## src/rtl/ahb3lite_timer_pkg.sv

```systemverilog
// Shared register map, AHB encodings and state types for the multi-channel timer.
package ahb3lite_timer_pkg;

   localparam logic [1:0] REG_CTRL   = 2'd0;
   localparam logic [1:0] REG_LOAD   = 2'd1;
   localparam logic [1:0] REG_COUNT  = 2'd2;
   localparam logic [1:0] REG_STATUS = 2'd3;

   localparam int CTRL_EN_BIT        = 0;
   localparam int CTRL_PERIODIC_BIT  = 1;
   localparam int CTRL_IRQ_EN_BIT    = 2;
   localparam int CTRL_PRESCALE_LSB  = 8;
   localparam int STATUS_EXPIRED_BIT = 0;

   localparam logic [1:0] HTRANS_IDLE   = 2'b00;
   localparam logic [1:0] HTRANS_NONSEQ = 2'b10;
   localparam logic [2:0] HSIZE_WORD    = 3'b010;
   localparam logic       HRESP_OKAY    = 1'b0;
   localparam logic       HRESP_ERROR   = 1'b1;

   typedef enum logic {CH_IDLE, CH_RUN} ch_state_e;
   typedef enum logic {BUS_OK, BUS_ERR1} bus_state_e;

endpackage

```

## src/rtl/ahb3lite_timer_channel.sv

```systemverilog
// One down-counting timer channel: CTRL/LOAD/COUNT/STATUS, prescaler, run FSM, level irq.
// Writes land the cycle after the strobe; read data is combinational; never stalls the bus.
module ahb3lite_timer_channel
   import ahb3lite_timer_pkg::*;
#(
   parameter int g_timer_width    = 32,
   parameter int g_prescale_width = 8,
   parameter int g_hdata_size     = 32
) (
   input  logic                    hclk_i,
   input  logic                    hreset_n_i,
   input  logic                    wr_i,
   input  logic [1:0]              reg_idx_i,
   input  logic [g_hdata_size-1:0] wdata_i,
   output logic [g_hdata_size-1:0] rdata_o,
   output logic                    irq_o
);

   ch_state_e                   state_q, state_d;
   logic                        periodic_q, periodic_d;
   logic                        irq_en_q, irq_en_d;
   logic [g_prescale_width-1:0] prescale_q, prescale_d;
   logic [g_prescale_width-1:0] presc_cnt_q, presc_cnt_d;
   logic [g_timer_width-1:0]    load_q, load_d;
   logic [g_timer_width-1:0]    count_q, count_d;
   logic                        expired_q, expired_d;

   logic wr_ctrl, wr_load, wr_status, wr_en_bit;
   logic running, start, tick, expire;
   logic unused_wdata;

   assign wr_ctrl      = wr_i && (reg_idx_i == REG_CTRL);
   assign wr_load      = wr_i && (reg_idx_i == REG_LOAD);
   assign wr_status    = wr_i && (reg_idx_i == REG_STATUS);
   assign wr_en_bit    = wdata_i[CTRL_EN_BIT];
   assign unused_wdata = ^wdata_i;

   always_ff @(posedge hclk_i or negedge hreset_n_i) begin
      if (!hreset_n_i) begin
         state_q <= CH_IDLE;
      end else begin
         state_q <= state_d;
      end
   end

   // A bus CTRL write always decides en, even against a one-shot expiry.
   always_comb begin
      state_d = state_q;
      case (state_q)
         CH_IDLE: if (wr_ctrl && wr_en_bit) state_d = CH_RUN;
         CH_RUN: begin
            if (wr_ctrl)                     state_d = wr_en_bit ? CH_RUN : CH_IDLE;
            else if (expire && !periodic_q)  state_d = CH_IDLE;
         end
      endcase
   end

   always_comb begin
      running = (state_q == CH_RUN);
      start   = (state_q == CH_IDLE) && wr_ctrl && wr_en_bit;
      tick    = running && (presc_cnt_q >= prescale_q);
      expire  = tick && (count_q == '0);
   end

   always_comb begin
      periodic_d  = periodic_q;
      irq_en_d    = irq_en_q;
      prescale_d  = prescale_q;
      load_d      = load_q;
      presc_cnt_d = presc_cnt_q;
      count_d     = count_q;
      expired_d   = expired_q;
      if (wr_ctrl) begin
         periodic_d = wdata_i[CTRL_PERIODIC_BIT];
         irq_en_d   = wdata_i[CTRL_IRQ_EN_BIT];
         prescale_d = wdata_i[CTRL_PRESCALE_LSB +: g_prescale_width];
      end
      if (wr_load) load_d = wdata_i[g_timer_width-1:0];
      if (start) begin
         presc_cnt_d = '0;
         count_d     = load_q;
      end else if (running) begin
         presc_cnt_d = tick ? '0 : presc_cnt_q + 1'b1;
         if (tick) begin
            if (!expire)        count_d = count_q - 1'b1;
            else if (periodic_q) count_d = load_q;
         end
      end
      // Expiry beats a same-cycle W1C so no event is lost.
      if (expire)                                             expired_d = 1'b1;
      else if (wr_status && wdata_i[STATUS_EXPIRED_BIT])      expired_d = 1'b0;
   end

   always_ff @(posedge hclk_i or negedge hreset_n_i) begin
      if (!hreset_n_i) begin
         periodic_q  <= 1'b0;
         irq_en_q    <= 1'b0;
         prescale_q  <= '0;
         presc_cnt_q <= '0;
         load_q      <= '0;
         count_q     <= '0;
         expired_q   <= 1'b0;
      end else begin
         periodic_q  <= periodic_d;
         irq_en_q    <= irq_en_d;
         prescale_q  <= prescale_d;
         presc_cnt_q <= presc_cnt_d;
         load_q      <= load_d;
         count_q     <= count_d;
         expired_q   <= expired_d;
      end
   end

   always_comb begin
      rdata_o = '0;
      case (reg_idx_i)
         REG_CTRL: begin
            rdata_o[CTRL_EN_BIT]       = running;
            rdata_o[CTRL_PERIODIC_BIT] = periodic_q;
            rdata_o[CTRL_IRQ_EN_BIT]   = irq_en_q;
            rdata_o[CTRL_PRESCALE_LSB +: g_prescale_width] = prescale_q;
         end
         REG_LOAD:   rdata_o[g_timer_width-1:0] = load_q;
         REG_COUNT:  rdata_o[g_timer_width-1:0] = count_q;
         REG_STATUS: rdata_o[STATUS_EXPIRED_BIT] = expired_q;
      endcase
   end

   assign irq_o = expired_q & irq_en_q;

endmodule

```

## src/rtl/ahb3lite_timer.sv

```systemverilog
// AHB3-Lite slave front end for the timer channels: zero-wait word access, two-cycle ERROR otherwise.
// Reads return in the data phase, writes commit at its end; hreadyout_o drops only in ERROR cycle 1.
module ahb3lite_timer
   import ahb3lite_timer_pkg::*;
#(
   parameter int g_channels       = 4,
   parameter int g_timer_width    = 32,
   parameter int g_prescale_width = 8,
   parameter int g_haddr_size     = 32,
   parameter int g_hdata_size     = 32
) (
   input  logic                    hclk_i,
   input  logic                    hreset_n_i,
   input  logic                    hsel_i,
   input  logic [g_haddr_size-1:0] haddr_i,
   input  logic [g_hdata_size-1:0] hwdata_i,
   output logic [g_hdata_size-1:0] hrdata_o,
   input  logic                    hwrite_i,
   input  logic [2:0]              hsize_i,
   input  logic [2:0]              hburst_i,
   input  logic [3:0]              hprot_i,
   input  logic [1:0]              htrans_i,
   output logic                    hreadyout_o,
   input  logic                    hready_i,
   output logic                    hresp_o,
   output logic [g_channels-1:0]   irq_o
);

   logic       accept;
   logic       dph_vld_q, dph_vld_d;
   logic       dph_write_q, dph_write_d;
   logic [2:0] dph_size_q, dph_size_d;
   logic [7:0] dph_addr_q, dph_addr_d;
   bus_state_e bus_q, bus_d;
   logic       err2_q, err2_d;
   logic       dph_word, wr_stb, rd_act;
   logic [3:0] ch_idx;
   logic [1:0] reg_idx;
   logic [g_channels-1:0]   ch_wr;
   logic [g_hdata_size-1:0] ch_rdata [g_channels];
   logic       unused_bus;

   assign accept     = hsel_i && hready_i && ((htrans_i & HTRANS_NONSEQ) != HTRANS_IDLE);
   assign unused_bus = ^{hburst_i, hprot_i, haddr_i};

   always_comb begin
      dph_vld_d   = accept;
      dph_write_d = dph_write_q;
      dph_size_d  = dph_size_q;
      dph_addr_d  = dph_addr_q;
      if (accept) begin
         dph_write_d = hwrite_i;
         dph_size_d  = hsize_i;
         dph_addr_d  = haddr_i[7:0];
      end
   end

   always_ff @(posedge hclk_i or negedge hreset_n_i) begin
      if (!hreset_n_i) begin
         dph_vld_q   <= 1'b0;
         dph_write_q <= 1'b0;
         dph_size_q  <= HSIZE_WORD;
         dph_addr_q  <= '0;
         bus_q       <= BUS_OK;
         err2_q      <= 1'b0;
      end else begin
         dph_vld_q   <= dph_vld_d;
         dph_write_q <= dph_write_d;
         dph_size_q  <= dph_size_d;
         dph_addr_q  <= dph_addr_d;
         bus_q       <= bus_d;
         err2_q      <= err2_d;
      end
   end

   // Second ERROR cycle is tracked by err2_q so the bus can take a new address phase there.
   always_comb begin
      bus_d  = bus_q;
      err2_d = 1'b0;
      case (bus_q)
         BUS_OK:   if (accept && (hsize_i != HSIZE_WORD)) bus_d = BUS_ERR1;
         BUS_ERR1: begin
            bus_d  = BUS_OK;
            err2_d = 1'b1;
         end
      endcase
   end

   always_comb begin
      hreadyout_o = 1'b1;
      hresp_o     = HRESP_OKAY;
      if (bus_q == BUS_ERR1) begin
         hreadyout_o = 1'b0;
         hresp_o     = HRESP_ERROR;
      end else if (err2_q) begin
         hresp_o     = HRESP_ERROR;
      end
   end

   assign dph_word = (dph_size_q == HSIZE_WORD);
   assign wr_stb   = dph_vld_q && dph_write_q && dph_word;
   assign rd_act   = dph_vld_q && !dph_write_q && dph_word;
   assign ch_idx   = dph_addr_q[7:4];
   assign reg_idx  = dph_addr_q[3:2];

   for (genvar c = 0; c < g_channels; c++) begin : g_ch
      assign ch_wr[c] = wr_stb && (ch_idx == 4'(c));
      ahb3lite_timer_channel #(
         .g_timer_width   (g_timer_width),
         .g_prescale_width(g_prescale_width),
         .g_hdata_size    (g_hdata_size)
      ) u_ch (
         .hclk_i    (hclk_i),
         .hreset_n_i(hreset_n_i),
         .wr_i      (ch_wr[c]),
         .reg_idx_i (reg_idx),
         .wdata_i   (hwdata_i),
         .rdata_o   (ch_rdata[c]),
         .irq_o     (irq_o[c])
      );
   end

   // Unpopulated channel slots match no index and therefore read as zero.
   always_comb begin
      hrdata_o = '0;
      if (rd_act) begin
         for (int c = 0; c < g_channels; c++) begin
            if (ch_idx == 4'(c)) hrdata_o = ch_rdata[c];
         end
      end
   end

endmodule

```

## config.mk

```make
export PLATFORM = ihp-sg13g2
export DESIGN_NAME = ahb3lite_timer
export DESIGN_NICKNAME = d
export VERILOG_FILES = /design/src/rtl/ahb3lite_timer_pkg.sv /design/src/rtl/ahb3lite_timer_channel.sv /design/src/rtl/ahb3lite_timer.sv
export SDC_FILE = /design/constraint.sdc
export NUM_CORES = 1
export LEC_CHECK = 0
export BUFFER_PORTS_ARGS = -buffer_cell sg13g2_buf_2
export CORE_MARGIN = 20
export CORE_UTILIZATION = 65
export CTS_BUF_LIST = sg13g2_buf_8
export DETAILED_ROUTE_END_ITERATION = 16
export PLACE_DENSITY = 0.85
export SKIP_CTS_REPAIR_TIMING = 1
export SYNTH_ARGS = -nofsm -noshare
export SYNTH_HDL_FRONTEND = slang
export SYNTH_SLANG_ARGS = --single-unit
export TNS_END_PERCENT = 20
```

## constraint.sdc

```tcl
create_clock -name hclk_i -period 4.4 [get_ports hclk_i]
set_input_delay 0.88 -clock hclk_i [delete_from_list [all_inputs] [get_ports hclk_i]]
set_output_delay 0.88 -clock hclk_i [all_outputs]
set_load 0.02 [all_outputs]
```

## ihp-sg13g2_excerpts/config.mk

```make
# Some lines of ihp-sg13g2/config.mk
# The design's config.mk overrides what is set with ?=.
export DONT_USE_CELLS += \
sg13g2_lgcp_1 \
sg13g2_sighold \
sg13g2_slgcp_1 \
sg13g2_dfrbp_2
export IO_PLACER_V ?= Metal2
export IO_PLACER_H ?= Metal3
export MIN_ROUTING_LAYER    ?= Metal2
export MAX_ROUTING_LAYER    ?= Metal5
```

## ihp-sg13g2_excerpts/tech.lef

```lef
# Some lines of ihp-sg13g2/lef/sg13g2_tech.lef
LAYER Metal1
  TYPE ROUTING ;
  DIRECTION HORIZONTAL ;
  PITCH 0.42 ;
  WIDTH 0.16 ;
END Metal1
LAYER Metal2
  TYPE ROUTING ;
  DIRECTION VERTICAL ;
  PITCH 0.48 ;
  WIDTH 0.20 ;
END Metal2
LAYER Metal3
  TYPE ROUTING ;
  DIRECTION HORIZONTAL ;
  PITCH 0.42 ;
  WIDTH 0.20 ;
END Metal3
LAYER Metal4
  TYPE ROUTING ;
  DIRECTION VERTICAL ;
  PITCH 0.48 ;
  WIDTH 0.20 ;
END Metal4
LAYER Metal5
  TYPE ROUTING ;
  DIRECTION HORIZONTAL ;
  PITCH 0.42 ;
  WIDTH 0.20 ;
END Metal5
# Some lines of ihp-sg13g2/lef/sg13g2_stdcell.lef
SITE CoreSite
  CLASS CORE ;
  SIZE 0.48 BY 3.78 ;
END CoreSite
```

## ihp-sg13g2_excerpts/setRC.tcl

```tcl
# Some lines of ihp-sg13g2/setRC.tcl
# kohm/um and pF/um, for estimates until the routed wires are extracted.
set_layer_rc -layer Metal2 -resistance 2.53519E-03 -capacitance 1.69121E-04
set_layer_rc -layer Metal3 -resistance 1.54329E-03 -capacitance 1.82832E-04
set_layer_rc -layer Metal4 -resistance 6.31424E-04 -capacitance 1.66454E-04
set_layer_rc -layer Metal5 -resistance 6.84051E-04 -capacitance 8.57431E-05
set_wire_rc -signal -resistance 2.07259E-03 -capacitance 1.73072E-04
set_wire_rc -clock -resistance 2.48603E-03 -capacitance 1.44812E-04
```

## ihp-sg13g2_excerpts/cells.lib

```liberty
/* Parts of the Liberty data used for synthesis and timing (excerpt, values as in the source).
   Cells: for some kinds of gate, the type with the most instances after synthesis of the first run.
   Some cells of the worst setup path after layout of the first run are included. Some of that
   path's arcs have their delay table, in full. The other tables are samples, cut to their first
   index points. Other cells, attributes and tables are omitted. */
/* ihp-sg13g2/lib/sg13g2_stdcell_typ_1p20V_25C.lib */
library (sg13g2_stdcell_typ_1p20V_25C) {
  delay_model : table_lookup;
  capacitive_load_unit (1,pf);
  leakage_power_unit : "1pW";
  time_unit : "1ns";
  voltage_unit : "1V";
  nom_temperature : 25;
  nom_voltage : 1.2;
  operating_conditions (sg13g2_stdcell_typ_1p20V_25C) {
    process : 1;
    temperature : 25;
    voltage : 1.2;
  }
  power_lut_template (POWER_7x7ds1) {
    variable_1 : input_transition_time;
    variable_2 : total_output_net_capacitance;
  }
  lu_table_template (TIMING_DELAY_7x7ds1) {
    variable_1 : input_net_transition;
    variable_2 : total_output_net_capacitance;
  }
  power_lut_template (passive_POWER_7x1ds1) {
    variable_1 : input_transition_time;
  }
  cell (sg13g2_buf_1) {
    area : 7.2576;
    pin (X) {
      direction : "output";
      function : "A";
      timing () {
        related_pin : "A";
        timing_sense : positive_unate;
        timing_type : combinational;
        cell_rise (TIMING_DELAY_7x7ds1) {
          index_1 ("0.0186, 0.0966, 0.174, 0.3294, 0.6408, 1.263, 2.5074");
          index_2 ("0.001, 0.0234, 0.039, 0.0648, 0.108, 0.18, 0.3");
          values ( \
            "0.0497009, 0.115315, 0.158891, 0.230819, 0.350969, 0.551218, 0.884669", \
            "0.0829743, 0.149228, 0.192875, 0.26469, 0.385024, 0.585176, 0.91895", \
            "0.103788, 0.170779, 0.214343, 0.286279, 0.406452, 0.606907, 0.940268", \
            "0.132908, 0.202704, 0.246186, 0.317797, 0.437829, 0.63809, 0.971759", \
            "0.172056, 0.249008, 0.292117, 0.363637, 0.483223, 0.683356, 1.01661", \
            "0.224761, 0.315172, 0.358203, 0.429152, 0.5489, 0.747993, 1.08054", \
            "0.295565, 0.406667, 0.45348, 0.525325, 0.64542, 0.845755, 1.1786" \
          );
        }
      }
    }
    pin (A) {
      direction : "input";
      capacitance : 0.00226339;
      rise_capacitance : 0.00229273;
      fall_capacitance : 0.00223405;
    }
  }
  cell (sg13g2_dfrbpq_1) {
    area : 48.9888;
    cell_leakage_power : 510.516;
    pin (Q) {
      direction : "output";
      function : "IQ";
    }
    pin (CLK) {
      direction : "input";
      capacitance : 0.00276968;
      rise_capacitance : 0.00296935;
      fall_capacitance : 0.00253673;
      internal_power () {
        rise_power (passive_POWER_7x1ds1) {
          index_1 ("0.0186, 0.0966");
          values ( \
            "0.0110468, 0.0106605" \
          );
        }
      }
    }
    pin (D) {
      direction : "input";
      capacitance : 0.00141962;
      rise_capacitance : 0.00140953;
      fall_capacitance : 0.00142972;
    }
    pin (RESET_B) {
      direction : "input";
      capacitance : 0.00508666;
      rise_capacitance : 0.00509659;
      fall_capacitance : 0.00507838;
    }
    ff (IQ,IQN) {
      clear : "RESET_B'";
      clocked_on : "CLK";
      next_state : "D";
    }
  }
  cell (sg13g2_nor2_1) {
    area : 7.2576;
    cell_leakage_power : 82.9235;
    pin (Y) {
      direction : "output";
      function : "!(A+B)";
    }
    pin (A) {
      direction : "input";
      capacitance : 0.00304068;
      rise_capacitance : 0.00301218;
      fall_capacitance : 0.00306918;
    }
    pin (B) {
      direction : "input";
      capacitance : 0.00291906;
      rise_capacitance : 0.00299277;
      fall_capacitance : 0.00284534;
    }
  }
  cell (sg13g2_nor4_1) {
    area : 10.8864;
    pin (Y) {
      direction : "output";
      function : "!(A+B+C+D)";
      timing () {
        related_pin : "D";
        timing_sense : negative_unate;
        timing_type : combinational;
        cell_rise (TIMING_DELAY_7x7ds1) {
          index_1 ("0.0186, 0.0966, 0.174, 0.3294, 0.6408, 1.263, 2.5074");
          index_2 ("0.001, 0.0234, 0.039, 0.0648, 0.108, 0.18, 0.3");
          values ( \
            "0.0712824, 0.340684, 0.524092, 0.827121, 1.33399, 2.17858, 3.58569", \
            "0.0957404, 0.36616, 0.550425, 0.854404, 1.36177, 2.2068, 3.61504", \
            "0.114737, 0.393262, 0.577371, 0.881373, 1.38924, 2.23396, 3.64324", \
            "0.142229, 0.450934, 0.636209, 0.939482, 1.44672, 2.29249, 3.70033", \
            "0.181979, 0.553765, 0.752806, 1.06226, 1.56895, 2.41377, 3.82111", \
            "0.239627, 0.705366, 0.941185, 1.28362, 1.81035, 2.65385, 4.05714", \
            "0.326447, 0.919395, 1.21411, 1.62979, 2.23262, 3.13332, 4.55137" \
          );
        }
      }
    }
    pin (A) {
      direction : "input";
      capacitance : 0.00298675;
      rise_capacitance : 0.0029524;
      fall_capacitance : 0.00302109;
    }
    pin (B) {
      direction : "input";
      capacitance : 0.003003;
      rise_capacitance : 0.00299387;
      fall_capacitance : 0.00301212;
    }
    pin (C) {
      direction : "input";
      capacitance : 0.00297233;
      rise_capacitance : 0.00298617;
      fall_capacitance : 0.00295848;
    }
    pin (D) {
      direction : "input";
      capacitance : 0.00283259;
      rise_capacitance : 0.00292446;
      fall_capacitance : 0.00274073;
    }
  }
  cell (sg13g2_o21ai_1) {
    area : 9.072;
    cell_leakage_power : 126.64;
    pin (Y) {
      direction : "output";
      function : "!((A1+A2)*B1)";
      internal_power () {
        related_pin : "B1";
        rise_power (POWER_7x7ds1) {
          index_1 ("0.0186, 0.0966");
          index_2 ("0.001, 0.0234");
          values ( \
            "0.00172614, 0.00224959", \
            "0.00156982, 0.00200902" \
          );
        }
      }
    }
    pin (A1) {
      direction : "input";
      capacitance : 0.00337155;
      rise_capacitance : 0.00346418;
      fall_capacitance : 0.00327892;
    }
    pin (A2) {
      direction : "input";
      capacitance : 0.0033406;
      rise_capacitance : 0.00352754;
      fall_capacitance : 0.00315366;
    }
    pin (B1) {
      direction : "input";
      capacitance : 0.00320963;
      rise_capacitance : 0.00329962;
      fall_capacitance : 0.00311964;
    }
  }
}
```

# Yosys cells after proc, flatten, opt, wreduce, memory -nomap -nowiden
# Cells that the tools add are included.
# op_classes
n_bitwise	9
mux	88
addsub	8
reduce_logical	78
order_cmp	4
n_eq_ne	12
# ops
operator	count
32-bit 2-to-1 mux	25
32-bit logical NOT	4
16-bit one-hot mux with 2 select lines	4
32-bit by 1-bit subtractor with 32-bit output (second input constant)	4
8-bit 2-to-1 mux	12
8-bit one-hot mux with 3 select lines	4
1-bit logical AND	51
5-bit one-hot mux with 2 select lines	4
8-bit by 1-bit adder with 8-bit output (second input constant)	4
8-bit greater-or-equal comparator	4
1-bit 2-to-1 mux	26
2-bit one-hot mux with 3 select lines	4
2-bit nonzero test	12
1-bit one-hot mux with 4 select lines	4
3-bit by 1-bit inequality test with 1-bit output (second input constant)	4
3-bit AND reduction	4
1-bit one-hot mux with 2 select lines	5
4-bit by 2-bit equality test with 1-bit output (second input constant)	2
1-bit logical NOT	5
1-bit NOT	5
1-bit bitwise AND	4
2-bit equality test (second input constant)	2
4-bit by 1-bit equality test with 1-bit output (second input constant)	1
4-bit logical NOT	1
other kinds (4)	4
# word_totals
out_inout_bits	38
input_bits	81
word_cells	237
reg_bits	351

# Logic depth before layout (Yosys ltp)
# Gate-level depths: netlist of the first run.
# logic_depth
word_depth	8
ltp_mapped	16
ltp_nobuf	9

# Modules after synthesis
# Synthesis of the first run repeated with hierarchy kept, for this count alone.
# hier_totals
hier_cells	2375
hier_area_um2	37680.6
# by_module_without_submodules
mod	area_per_inst_um2	n_inst	cells_per_inst	seq_area_each_um2
ahb3lite_timer_channel at g_ch[0].u_ch ...	8647.9	3	532	4115.1
ahb3lite_timer_channel at g_ch[3].u_ch	9132.0	1	581	4115.1
ahb3lite_timer	2604.9	1	198	636.9

# Least setup slack after synthesis of the first run
# OpenSTA, ideal clock, no wires.
# synth_timing
path_kind	register to output
start	reg dph_addr_q[3]
end	out hrdata_o[10]
path_slack_ps	2156
arrival_ps	1364
path_stages_with_launch	11
required_time_ps	3520
path_buffers	4
cell_sequence	dfrbpq_1 > buf_1 > inv_1 > nor2_1 > buf_1 > buf_1 > buf_1 > a22oi_1 > nor2_1 > nor4_1 > nor2_1
# synth_via
elab_chain_cells	7
word_cells_on_any_way	12
cone_classes	eq/ne (2); mux (9); reduce/logical (1)
# synth_lines
element	line_no	rtl
from (decl)	ahb3lite_timer.sv:33	logic [7:0] dph_addr_q, dph_addr_d;
from (signal assigned)	ahb3lite_timer.sv:70	dph_addr_q <= dph_addr_d;
2-bit equality test (tied with other cells)	ahb3lite_timer_channel.sv:116	case (reg_idx_i)
8-bit one-hot mux with 3 select lines	ahb3lite_timer_channel.sv:116	
32-bit 2-to-1 mux (3 in a row)	ahb3lite_timer.sv:128	if (ch_idx == 4'(c)) hrdata_o = ch_rdata[c];
32-bit 2-to-1 mux (*)	ahb3lite_timer.sv:128	
32-bit 2-to-1 mux (*)	ahb3lite_timer.sv:126	if (rd_act) begin
to (decl)	ahb3lite_timer.sv:17	output logic [g_hdata_size-1:0] hrdata_o,
# Every way passes the cells marked *; elsewhere a longest branch is shown, timed or not.

# Final worst setup path of the first run
# layout_timing
start	reg dph_addr_q[2]
end	out hrdata_o[12]
# Same word-level chain as after synthesis.

# Cells and area after synthesis of the first run, for the excerpt's cell types
# synth_cell_usage
cell_type	count	area_um2
dfrbpq_1	349	17097.1
nor2_1	262	1901.5
o21ai_1	257	2331.5
buf_1	230	1669.2
nor4_1	53	577.0
types not in the excerpt (31)	1264	14127.8
total	2415	37704.1

# Cell delays on the worst setup path of the routed design of the first run
# Loads are pin plus wire capacitance. Wire resistance can move a delay away from a plain table lookup.
# layout_path_start
path_kind	register to output
launch_clk_at_ns	0.2976
# layout_path_arcs
cell_type	arc	edges	input_wire_delay_ns	in_slew_ns	output_load_pF	cell_delay_ns
dfrbpq_1	CLK->Q	rise->rise	0.0000	0.0315	0.0267	0.2367
buf_1	A->X	rise->rise	0.0005	0.1140	0.0595	0.2540
buf_1	A->X	rise->rise	0.0017	0.2464	0.0397	0.2308
buf_1	A->X	rise->rise	0.0007	0.1677	0.0296	0.1859
buf_1	A->X	rise->rise	0.0002	0.1268	0.0539	0.2423
mux2_1	S->X	rise->fall	0.0006	0.2238	0.0093	0.2274
a22oi_1	B1->Y	fall->rise	0.0001	0.0522	0.0230	0.2018
nor2_1	B->Y	rise->fall	0.0007	0.2221	0.0083	0.0951
nor4_1	D->Y	fall->rise	0.0001	0.0717	0.0129	0.2308
nor2_1	B->Y	rise->fall	0.0003	0.2659	0.0070	0.0954
buf_2	A->X	fall->fall	0.0001	0.0687	0.0272	0.1197
# layout_capture
arrival_ns	2.4232
required_time_ns	3.5200
path_slack_ns	1.0968

==> results of run 1 <==
-- worst paths after layout --
kind / startpoint / end / slack [ns] / depth (start not counted)
max: dph_addr_q[2] / hrdata_o[12] / 1.10 / 10
min: bus_q / err2_q / 0.25 / 0
max reg2reg: g_ch[1].u_ch.count_q[0] / g_ch[1].u_ch.count_q[18] / 1.44 / 13
min reg2reg: bus_q / err2_q / 0.25 / 0
max in group asynchronous: hreset_n_i / g_ch[1].u_ch.load_q[24] / 2.48 / 6
min in group asynchronous: hreset_n_i / g_ch[1].u_ch.presc_cnt_q[1] / 0.84 / 1
-- sequential cells by signal, indices dropped and copies added (netlist names) --
signal,count
bus_q,1
dph_addr_q,6
dph_size_q,3
dph_vld_q,1
dph_write_q,1
err2_q,1
g_ch.u_ch.count_q,128
g_ch.u_ch.expired_q,4
g_ch.u_ch.irq_en_q,4
g_ch.u_ch.load_q,128
g_ch.u_ch.periodic_q,4
g_ch.u_ch.presc_cnt_q,32
g_ch.u_ch.prescale_q,32
g_ch.u_ch.running,4
-- cell families after synthesis --
family,after synthesis,share of synthesized area [%]
xor gates and xnor gates,11,0.423
DFF,349,45.3
buffers and inverters,409,8.80
AOI/OAI and AO/OA,621,16.5
and+or+nand+nor,824,19.0
muxes,201,9.88
-- per-stage QoR --
step	area (um2)	power [mW]	instances
after floorplan	37700	6.03	2415
after global placement	37500	6.15	2434
after detailed placement	37500	6.22	2434
after CTS	38800	7.95	2492
after global routing	38800	8.24	2492
final	38800	8.02	2492
-- per-layer routing --
metal / share of wire (%) / up-vias / global-route usage (%)
Metal1: - / 8826 / -
Metal2: 46 / 9023 / 34.9
Metal3: 42 / 1265 / 20.5
Metal4: 11 / 43 / 2.27
Metal5: 0.69 / - / 0.206
-- final cells by class --
cell class / count / area [um2] / area share [%]
Clock buffer: 58 / 1370 / 3.52
Inverter: 102 / 555 / 1.43
Multi-Input combinational cell: 1657 / 17300 / 44.5
Sequential cell: 349 / 17100 / 44.0
Timing Repair Buffer: 326 / 2530 / 6.52
-- cell usage in the layout, fill, tap and decap left out, drive strengths merged, types with 10 or more instances in the layout --
cell type  netlist  layout
nand4           35      35
mux2           197     197
nor3            55      55
o21ai          257     257
buf            307     384
or3             10      10
dfrbpq         349     349
nor2           263     263
a221oi          14      14
nand2b          46      46
nand3b          11      11
nand3           60      60
and3            11      11
and2            47      47
a21o            58      58
nand2          166     166
nor4            60      60
a22oi          168     168
nor2b           35      35
and4            10      10
inv            102     102
a21oi          124     124
-- power groups by stage --
stage               registers (mW)  logic, mW  clock network (mW)
CTS                           4.85       1.34                1.76
global route                  4.88       1.49                1.87
global placement              4.88       1.28                   0
floorplan                     4.73       1.29                   0
finish                        4.86       1.38                1.78
detailed placement            4.89       1.33                   0
==> impl_metrics.json, run 1 <==
{
  "timing.setup.tns_ns": 0,
  "design.portCount": 119,
  "synth_area_leader_cell": "sg13g2_dfrbpq_1",
  "fp-row-count": 63,
  "metal4_wirelength_um": 9650,
  "synthFlopType": "sg13g2_dfrbpq_1",
  "critical_path.cell_chain": "buf_1, buf_1, buf_1, buf_1, mux2_1, a22oi_1, nor2_1, nor4_1, nor2_1, buf_2",
  "finalCoreUtilization_pct": 67.8,
  "drv.max_cap_violation_count": 0,
  "whs_ns": 0.251,
  "worst-slew-pin-transition_ns": 0.710,
  "hp-class": "reg2reg",
  "report.final.setup_viol": 0,
  "synth-seq-area-share_pct": 45.3,
  "vdd.ir_drop.worst_uv": 3730,
  "synthDominantCellAreaShare_pct": 45.3,
  "worst_clock_skew_ns": 0.0163,
  "io_buffer_count": 84,
  "setup_repair_after_global_routing_missed_its_margin": "no",
  "globalRoute.totalOverflow": 0,
  "die-height_um": 281,
  "tap_cell_instance_count": 0,
  "worst_setup_path_end_kind": "output pin",
  "synth_area_leaders": "sg13g2_dfrbpq_1 45%, sg13g2_mux2_1 9.5%, sg13g2_o21ai_1 6.2%",
  "cp.buffers_inverters": 5,
  "crit_arrival_ns": 2.42,
  "start_kind": "flop",
  "synth_most_common_cell": "sg13g2_dfrbpq_1",
  "path_delay_family": "buffers and inverters",
  "area_delta_synth_final_pct": 3.01,
  "drive_gt1_share_pct": 6.34,
  "chipWidth_um": 281,
  "clock_power_share_pct": 22.1,
  "place_worst_setup_slack_ns": 1.50,
  "leakage_nw": 1380,
  "grtUsageTotal_pct": 14.0,
  "number_of_max_fanout_violations_in_the_final_report": 0,
  "worstSkewPairLatency_ns": 0.31,
  "post_drt_wl_per_cell_um": 35.2,
  "number_of_warnings_reported_in_the_yosys_synthesis_log": 1,
  "post-route-worst-setup-slack_ns": 1.10,
  "critical-path-slowest-cell": "sg13g2_buf_1",
  "synth_common_cells": "349 x sg13g2_dfrbpq_1, 262 x sg13g2_nor2_1, 257 x sg13g2_o21ai_1",
  "critPathRequiredTime_ns": 3.52,
  "fmax_ghz": 0.303,
  "gp_congestion": 0.589,
  "syn-cell-area_mm2": 0.0377,
  "run_status": "finished clean",
  "hold_violations": 0,
  "tritoncts": "built",
  "fin_nets": 2570,
  "routed-via-count": 19157,
  "power_frac_comb_pct": 17.2,
  "clk_path_buf_depth": 3,
  "antenna_violations_before_repair": 0,
  "critPathKind": "reg2out",
  "die-area_mm2": 0.0789,
  "grt_start_max_net_pins": 9,
  "cts_inserted_buffers": 53,
  "root_buffer_cell": "sg13g2_buf_8",
  "drtIter0Drc": 2078,
  "detailedRoute.firstPassIterationCount": 5,
  "drc": 0,
  "grt_first_pass_wirelength_um": 130000,
  "power.switching_fraction_pct": 24.3,
  "syn_nets": 2496,
  "finalWirelength_um": 87700,
  "place_hpwl_um": 69500,
  "power_report.internal_total_mw": 6.07,
  "initial_utilization_pct": 65.8,
  "dr_wl_metal3_um": 36800,
  "layout.filler_cells": 2660,
  "delay_of_the_slowest_critical_path_stage_ns": 0.25,
  "wirelength_metal2_um": 40600,
  "antenna-diode-count": 0,
  "cp_common_cell": "sg13g2_buf_1",
  "total_net_switching_power_mw": 1.94,
  "post-route-period-util_pct": 75.1,
  "cp_max_fo": 8,
  "avgSynthCellArea_um2": 15.6,
  "seq_power_share_pct": 60.6,
  "syn-instance-count": 2415,
  "first_global_vias": 17668,
  "finalWorstPathRequiredPeriod_ns": 3.30,
  "slew-limit-headroom_pct": 71.7,
  "routed_via_density": 7.69,
  "postSynthRegisterBits": 349,
  "detail-route-antenna-nets": 0,
  "final_max_slew_viol_count": 0,
  "p_per_area_mw_per_mm2": 206,
  "h_tree_level_count": 3,
  "clkSlewWorstSetupHoldPaths_ns": 0.04,
  "netlist-cell-type-count": 36,
  "clock-sinks": 349,
  "core_region_area_mm2": 0.0573
}
(Power assumes the default switching activity.)
==> inputs of run 2 (changes only) <==
ABC_AREA = 1   (was not set)
CORE_UTILIZATION = 63   (was 65)
PLACE_DENSITY = 0.82   (was 0.85)
clock period = 3.25 ns   (was 4.4 ns; I/O delays follow)
==> impl_metrics.json, run 2 <==
{
  "run_status": "finished clean",
  "post-route-period-util_pct": 90.4,
  "chipWidth_um": 290,
  "p_per_area_mw_per_mm2": 313,
  "synth_most_common_cell": "sg13g2_nand2_1",
  "report.final.setup_viol": 0,
  "timing.critical_path.from": "g_ch[0].u_ch.count_q[0]",
  "final_max_slew_viol_count": 0,
  "core_region_area_mm2": 0.0613,
  "final-instance-count-excl-fill": 3042,
  "post_drt_wl_per_cell_um": 30.1,
  "number_of_max_fanout_violations_in_the_final_report": 0,
  "largest_registers": "g_ch.u_ch.count_q (128), g_ch.u_ch.load_q (128)",
  "setup_repair_after_global_routing_missed_its_margin": "no",
  "syn-instance-count": 2861,
  "detail-route-antenna-nets": 0,
  "globalRoute.totalOverflow": 0,
  "gp_congestion": 0.583,
  "fin_nets": 3118,
  "root_buffer_cell": "sg13g2_buf_8",
  "first_global_vias": 19180,
  "grtUsageTotal_pct": 13.8,
  "routed-via-count": 20601,
  "grt_first_pass_wirelength_um": 137000,
  "hold_violations": 0,
  "grt_start_max_net_pins": 9,
  "cp_common_cell": "sg13g2_nand3_1",
  "cts_inserted_buffers": 53,
  "synth-seq-area-share_pct": 43.4,
  "synth_common_cells": "764 x sg13g2_nand2_1, 349 x sg13g2_dfrbpq_1, 245 x sg13g2_o21ai_1",
  "start_kind": "flop",
  "finalWirelength_um": 91400,
  "timing.setup.tns_ns": 0,
  "slew-limit-headroom_pct": 80.4,
  "path_delay_family": "simple AND/OR/NAND/NOR gates",
  "die-height_um": 290,
  "clk_path_buf_depth": 3,
  "postSynthRegisterBits": 349,
  "synth_area_leaders": "sg13g2_dfrbpq_1 43%, sg13g2_nand2_1 14%, sg13g2_o21ai_1 5.6%",
  "placed_cells_incl_taps": 2978,
  "worst-slew-pin-transition_ns": 0.492,
  "fmax_ghz": 0.340,
  "design.portCount": 119,
  "drive_gt1_share_pct": 12.9,
  "place_worst_setup_slack_ns": 0.0884,
  "critPathRequiredTime_ns": 3.43,
  "tap_cell_instance_count": 0,
  "synth_area_leader_cell": "sg13g2_dfrbpq_1",
  "io_buffer_count": 84,
  "initial_utilization_pct": 64.3,
  "finalCoreUtilization_pct": 66.8,
  "netlist-cell-type-count": 33,
  "critical-path-slowest-cell": "sg13g2_nand3_1",
  "synthFlopType": "sg13g2_dfrbpq_1",
  "syn_nets": 2942,
  "delay_of_the_slowest_critical_path_stage_ns": 0.26,
  "hp-class": "reg2reg",
  "critPathKind": "reg2reg",
  "area_delta_synth_final_pct": 3.88,
  "vdd.ir_drop.worst_uv": 9260,
  "number_of_warnings_reported_in_the_yosys_synthesis_log": 1,
  "syn-cell-area_mm2": 0.0394,
  "routed_via_density": 6.77,
  "mostFrequentLayoutCell": "sg13g2_nand2_1",
  "tritoncts": "built",
  "worstSkewPairLatency_ns": 0.30,
  "die-area_mm2": 0.0842,
  "crit_arrival_ns": 3.12,
  "total_power_mw": 12.8,
  "worst_clock_skew_ns": 0.0180,
  "mostFrequentLayoutCells": "764 x sg13g2_nand2_1, 349 x sg13g2_dfrbpq_1, 257 x sg13g2_buf_1",
  "synthDominantCellAreaShare_pct": 43.4,
  "fp-row-count": 65,
  "drtIter0Drc": 1714,
  "place_hpwl_um": 73100,
  "clkSlewWorstSetupHoldPaths_ns": 0.03,
  "detailedRoute.firstPassIterationCount": 5,
  "antenna-diode-count": 0,
  "clock-sinks": 349,
  "leakage_nw": 1530,
  "post-route-worst-setup-slack_ns": 0.311,
  "worst_setup_path_end_kind": "flop",
  "cp.buffers_inverters": 4,
  "avgSynthCellArea_um2": 13.8,
  "finalWorstPathRequiredPeriod_ns": 2.94,
  "cp_max_fo": 8,
  "timing.hold.worst.start": "bus_q",
  "layout.filler_cells": 3011,
  "drc": 0,
  "rr_startpoint": "g_ch[0].u_ch.count_q[0]",
  "drv.max_cap_violation_count": 0,
  "critical_path.cell_chain": "nor2_2, nand4_1, nor3_2, nand4_1, buf_4, nor3_2, nand3_1, nor2b_2, nand3_1, nor3_2, nand3_1, buf_4, buf_1, buf_1, nand3_1, nand2_1, nand2_2, nand2_2",
  "h_tree_level_count": 3,
  "antenna_violations_before_repair": 0
}
## run 2: cell count changes in the layout (fill, tap and decap cells not counted), moves of 49 or more
cell / delta
sg13g2_nor2_1: -74
sg13g2_xnor2_1: +49
sg13g2_inv_1: +116
sg13g2_a21o_1: -52
sg13g2_nand2_1: +600
sg13g2_nand2_2: +168
sg13g2_nand3_1: +116
sg13g2_a21oi_1: -74
sg13g2_mux2_1: -194
## run 2: worst reg2reg max path, stage by stage (launching register included)
cell and delay, ns:
sg13g2_dfrbpq_1 0.25, sg13g2_nor2_2 0.12, sg13g2_nand4_1 0.25, sg13g2_nor3_2 0.22, sg13g2_nand4_1 0.16, sg13g2_buf_4 0.11
sg13g2_nor3_2 0.15, sg13g2_nand3_1 0.26, sg13g2_nor2b_2 0.19, sg13g2_nand3_1 0.17, sg13g2_nor3_2 0.17, sg13g2_nand3_1 0.12
sg13g2_buf_4 0.11, sg13g2_buf_1 0.14, sg13g2_buf_1 0.18, sg13g2_nand3_1 0.08, sg13g2_nand2_1 0.07, sg13g2_nand2_2 0.04
sg13g2_nand2_2 0.04
## run 2: final timing paths
path / to / slack [ns] / depth (start not counted)
max: g_ch[0].u_ch.count_q[10] / 0.31 / 18
min: err2_q / 0.23 / 0
max reg2reg: g_ch[0].u_ch.count_q[10] / 0.31 / 18
min reg2reg: err2_q / 0.23 / 0
max in group asynchronous: g_ch[0].u_ch.count_q[1] / 1.70 / 5
min in group asynchronous: g_ch[2].u_ch.prescale_q[3] / 0.76 / 2
## run 2: logic make-up (layout without fill, tap and decap cells)
| family | after synthesis | count (layout) | synth area share [%] |
|---|---|---|---|
| compound gates | 428 | 428 | 10.5 |
| xor+xnor | 65 | 65 | 2.39 |
| buf+inv | 487 | 668 | 11.1 |
| flops | 349 | 349 | 43.4 |
| mux | 3 | 3 | 0.138 |
| simple gates | 1529 | 1529 | 32.4 |
## run 2: power breakdown
group / switching [mW] / total [mW] / internal (mW)
Clock: 1.09 / 2.38 / 1.29
Combinational: 2.21 / 3.76 / 1.55
Sequential: 0.395 / 6.66 / 6.26
Total: 3.69 / 12.8 / 9.11
## run 2: area by class of cell
type | instances | area [um2] | share of cell area [%]
clock buffer | 57 | 1340 | 3.28
multi-input combinational | 2025 | 17900 | 43.8
timing repair buffer | 388 | 3290 | 8.03
clock inverter | 3 | 16.3 | 0.0399
sequential | 349 | 17100 | 41.8
inverter | 220 | 1270 | 3.11
## run 2: layer usage
metal	wire (um)	vias to the layer above	share of wire, %	global-route usage, %
Metal1	-	9778	-	-
Metal2	40100	9522	44	32.8
Metal5	208	-	0.23	0.0243
Metal4	10100	31	11	1.45
Metal3	41000	1270	45	22.2
## run 2: per-stage QoR
step,hold slack (ns),instance area (um2)
CTS,0.225,40900
finish,0.225,40900
floorplan,0.203,39400
global route,0.236,40900
detailed placement,0.214,39500
global placement,0.212,39500
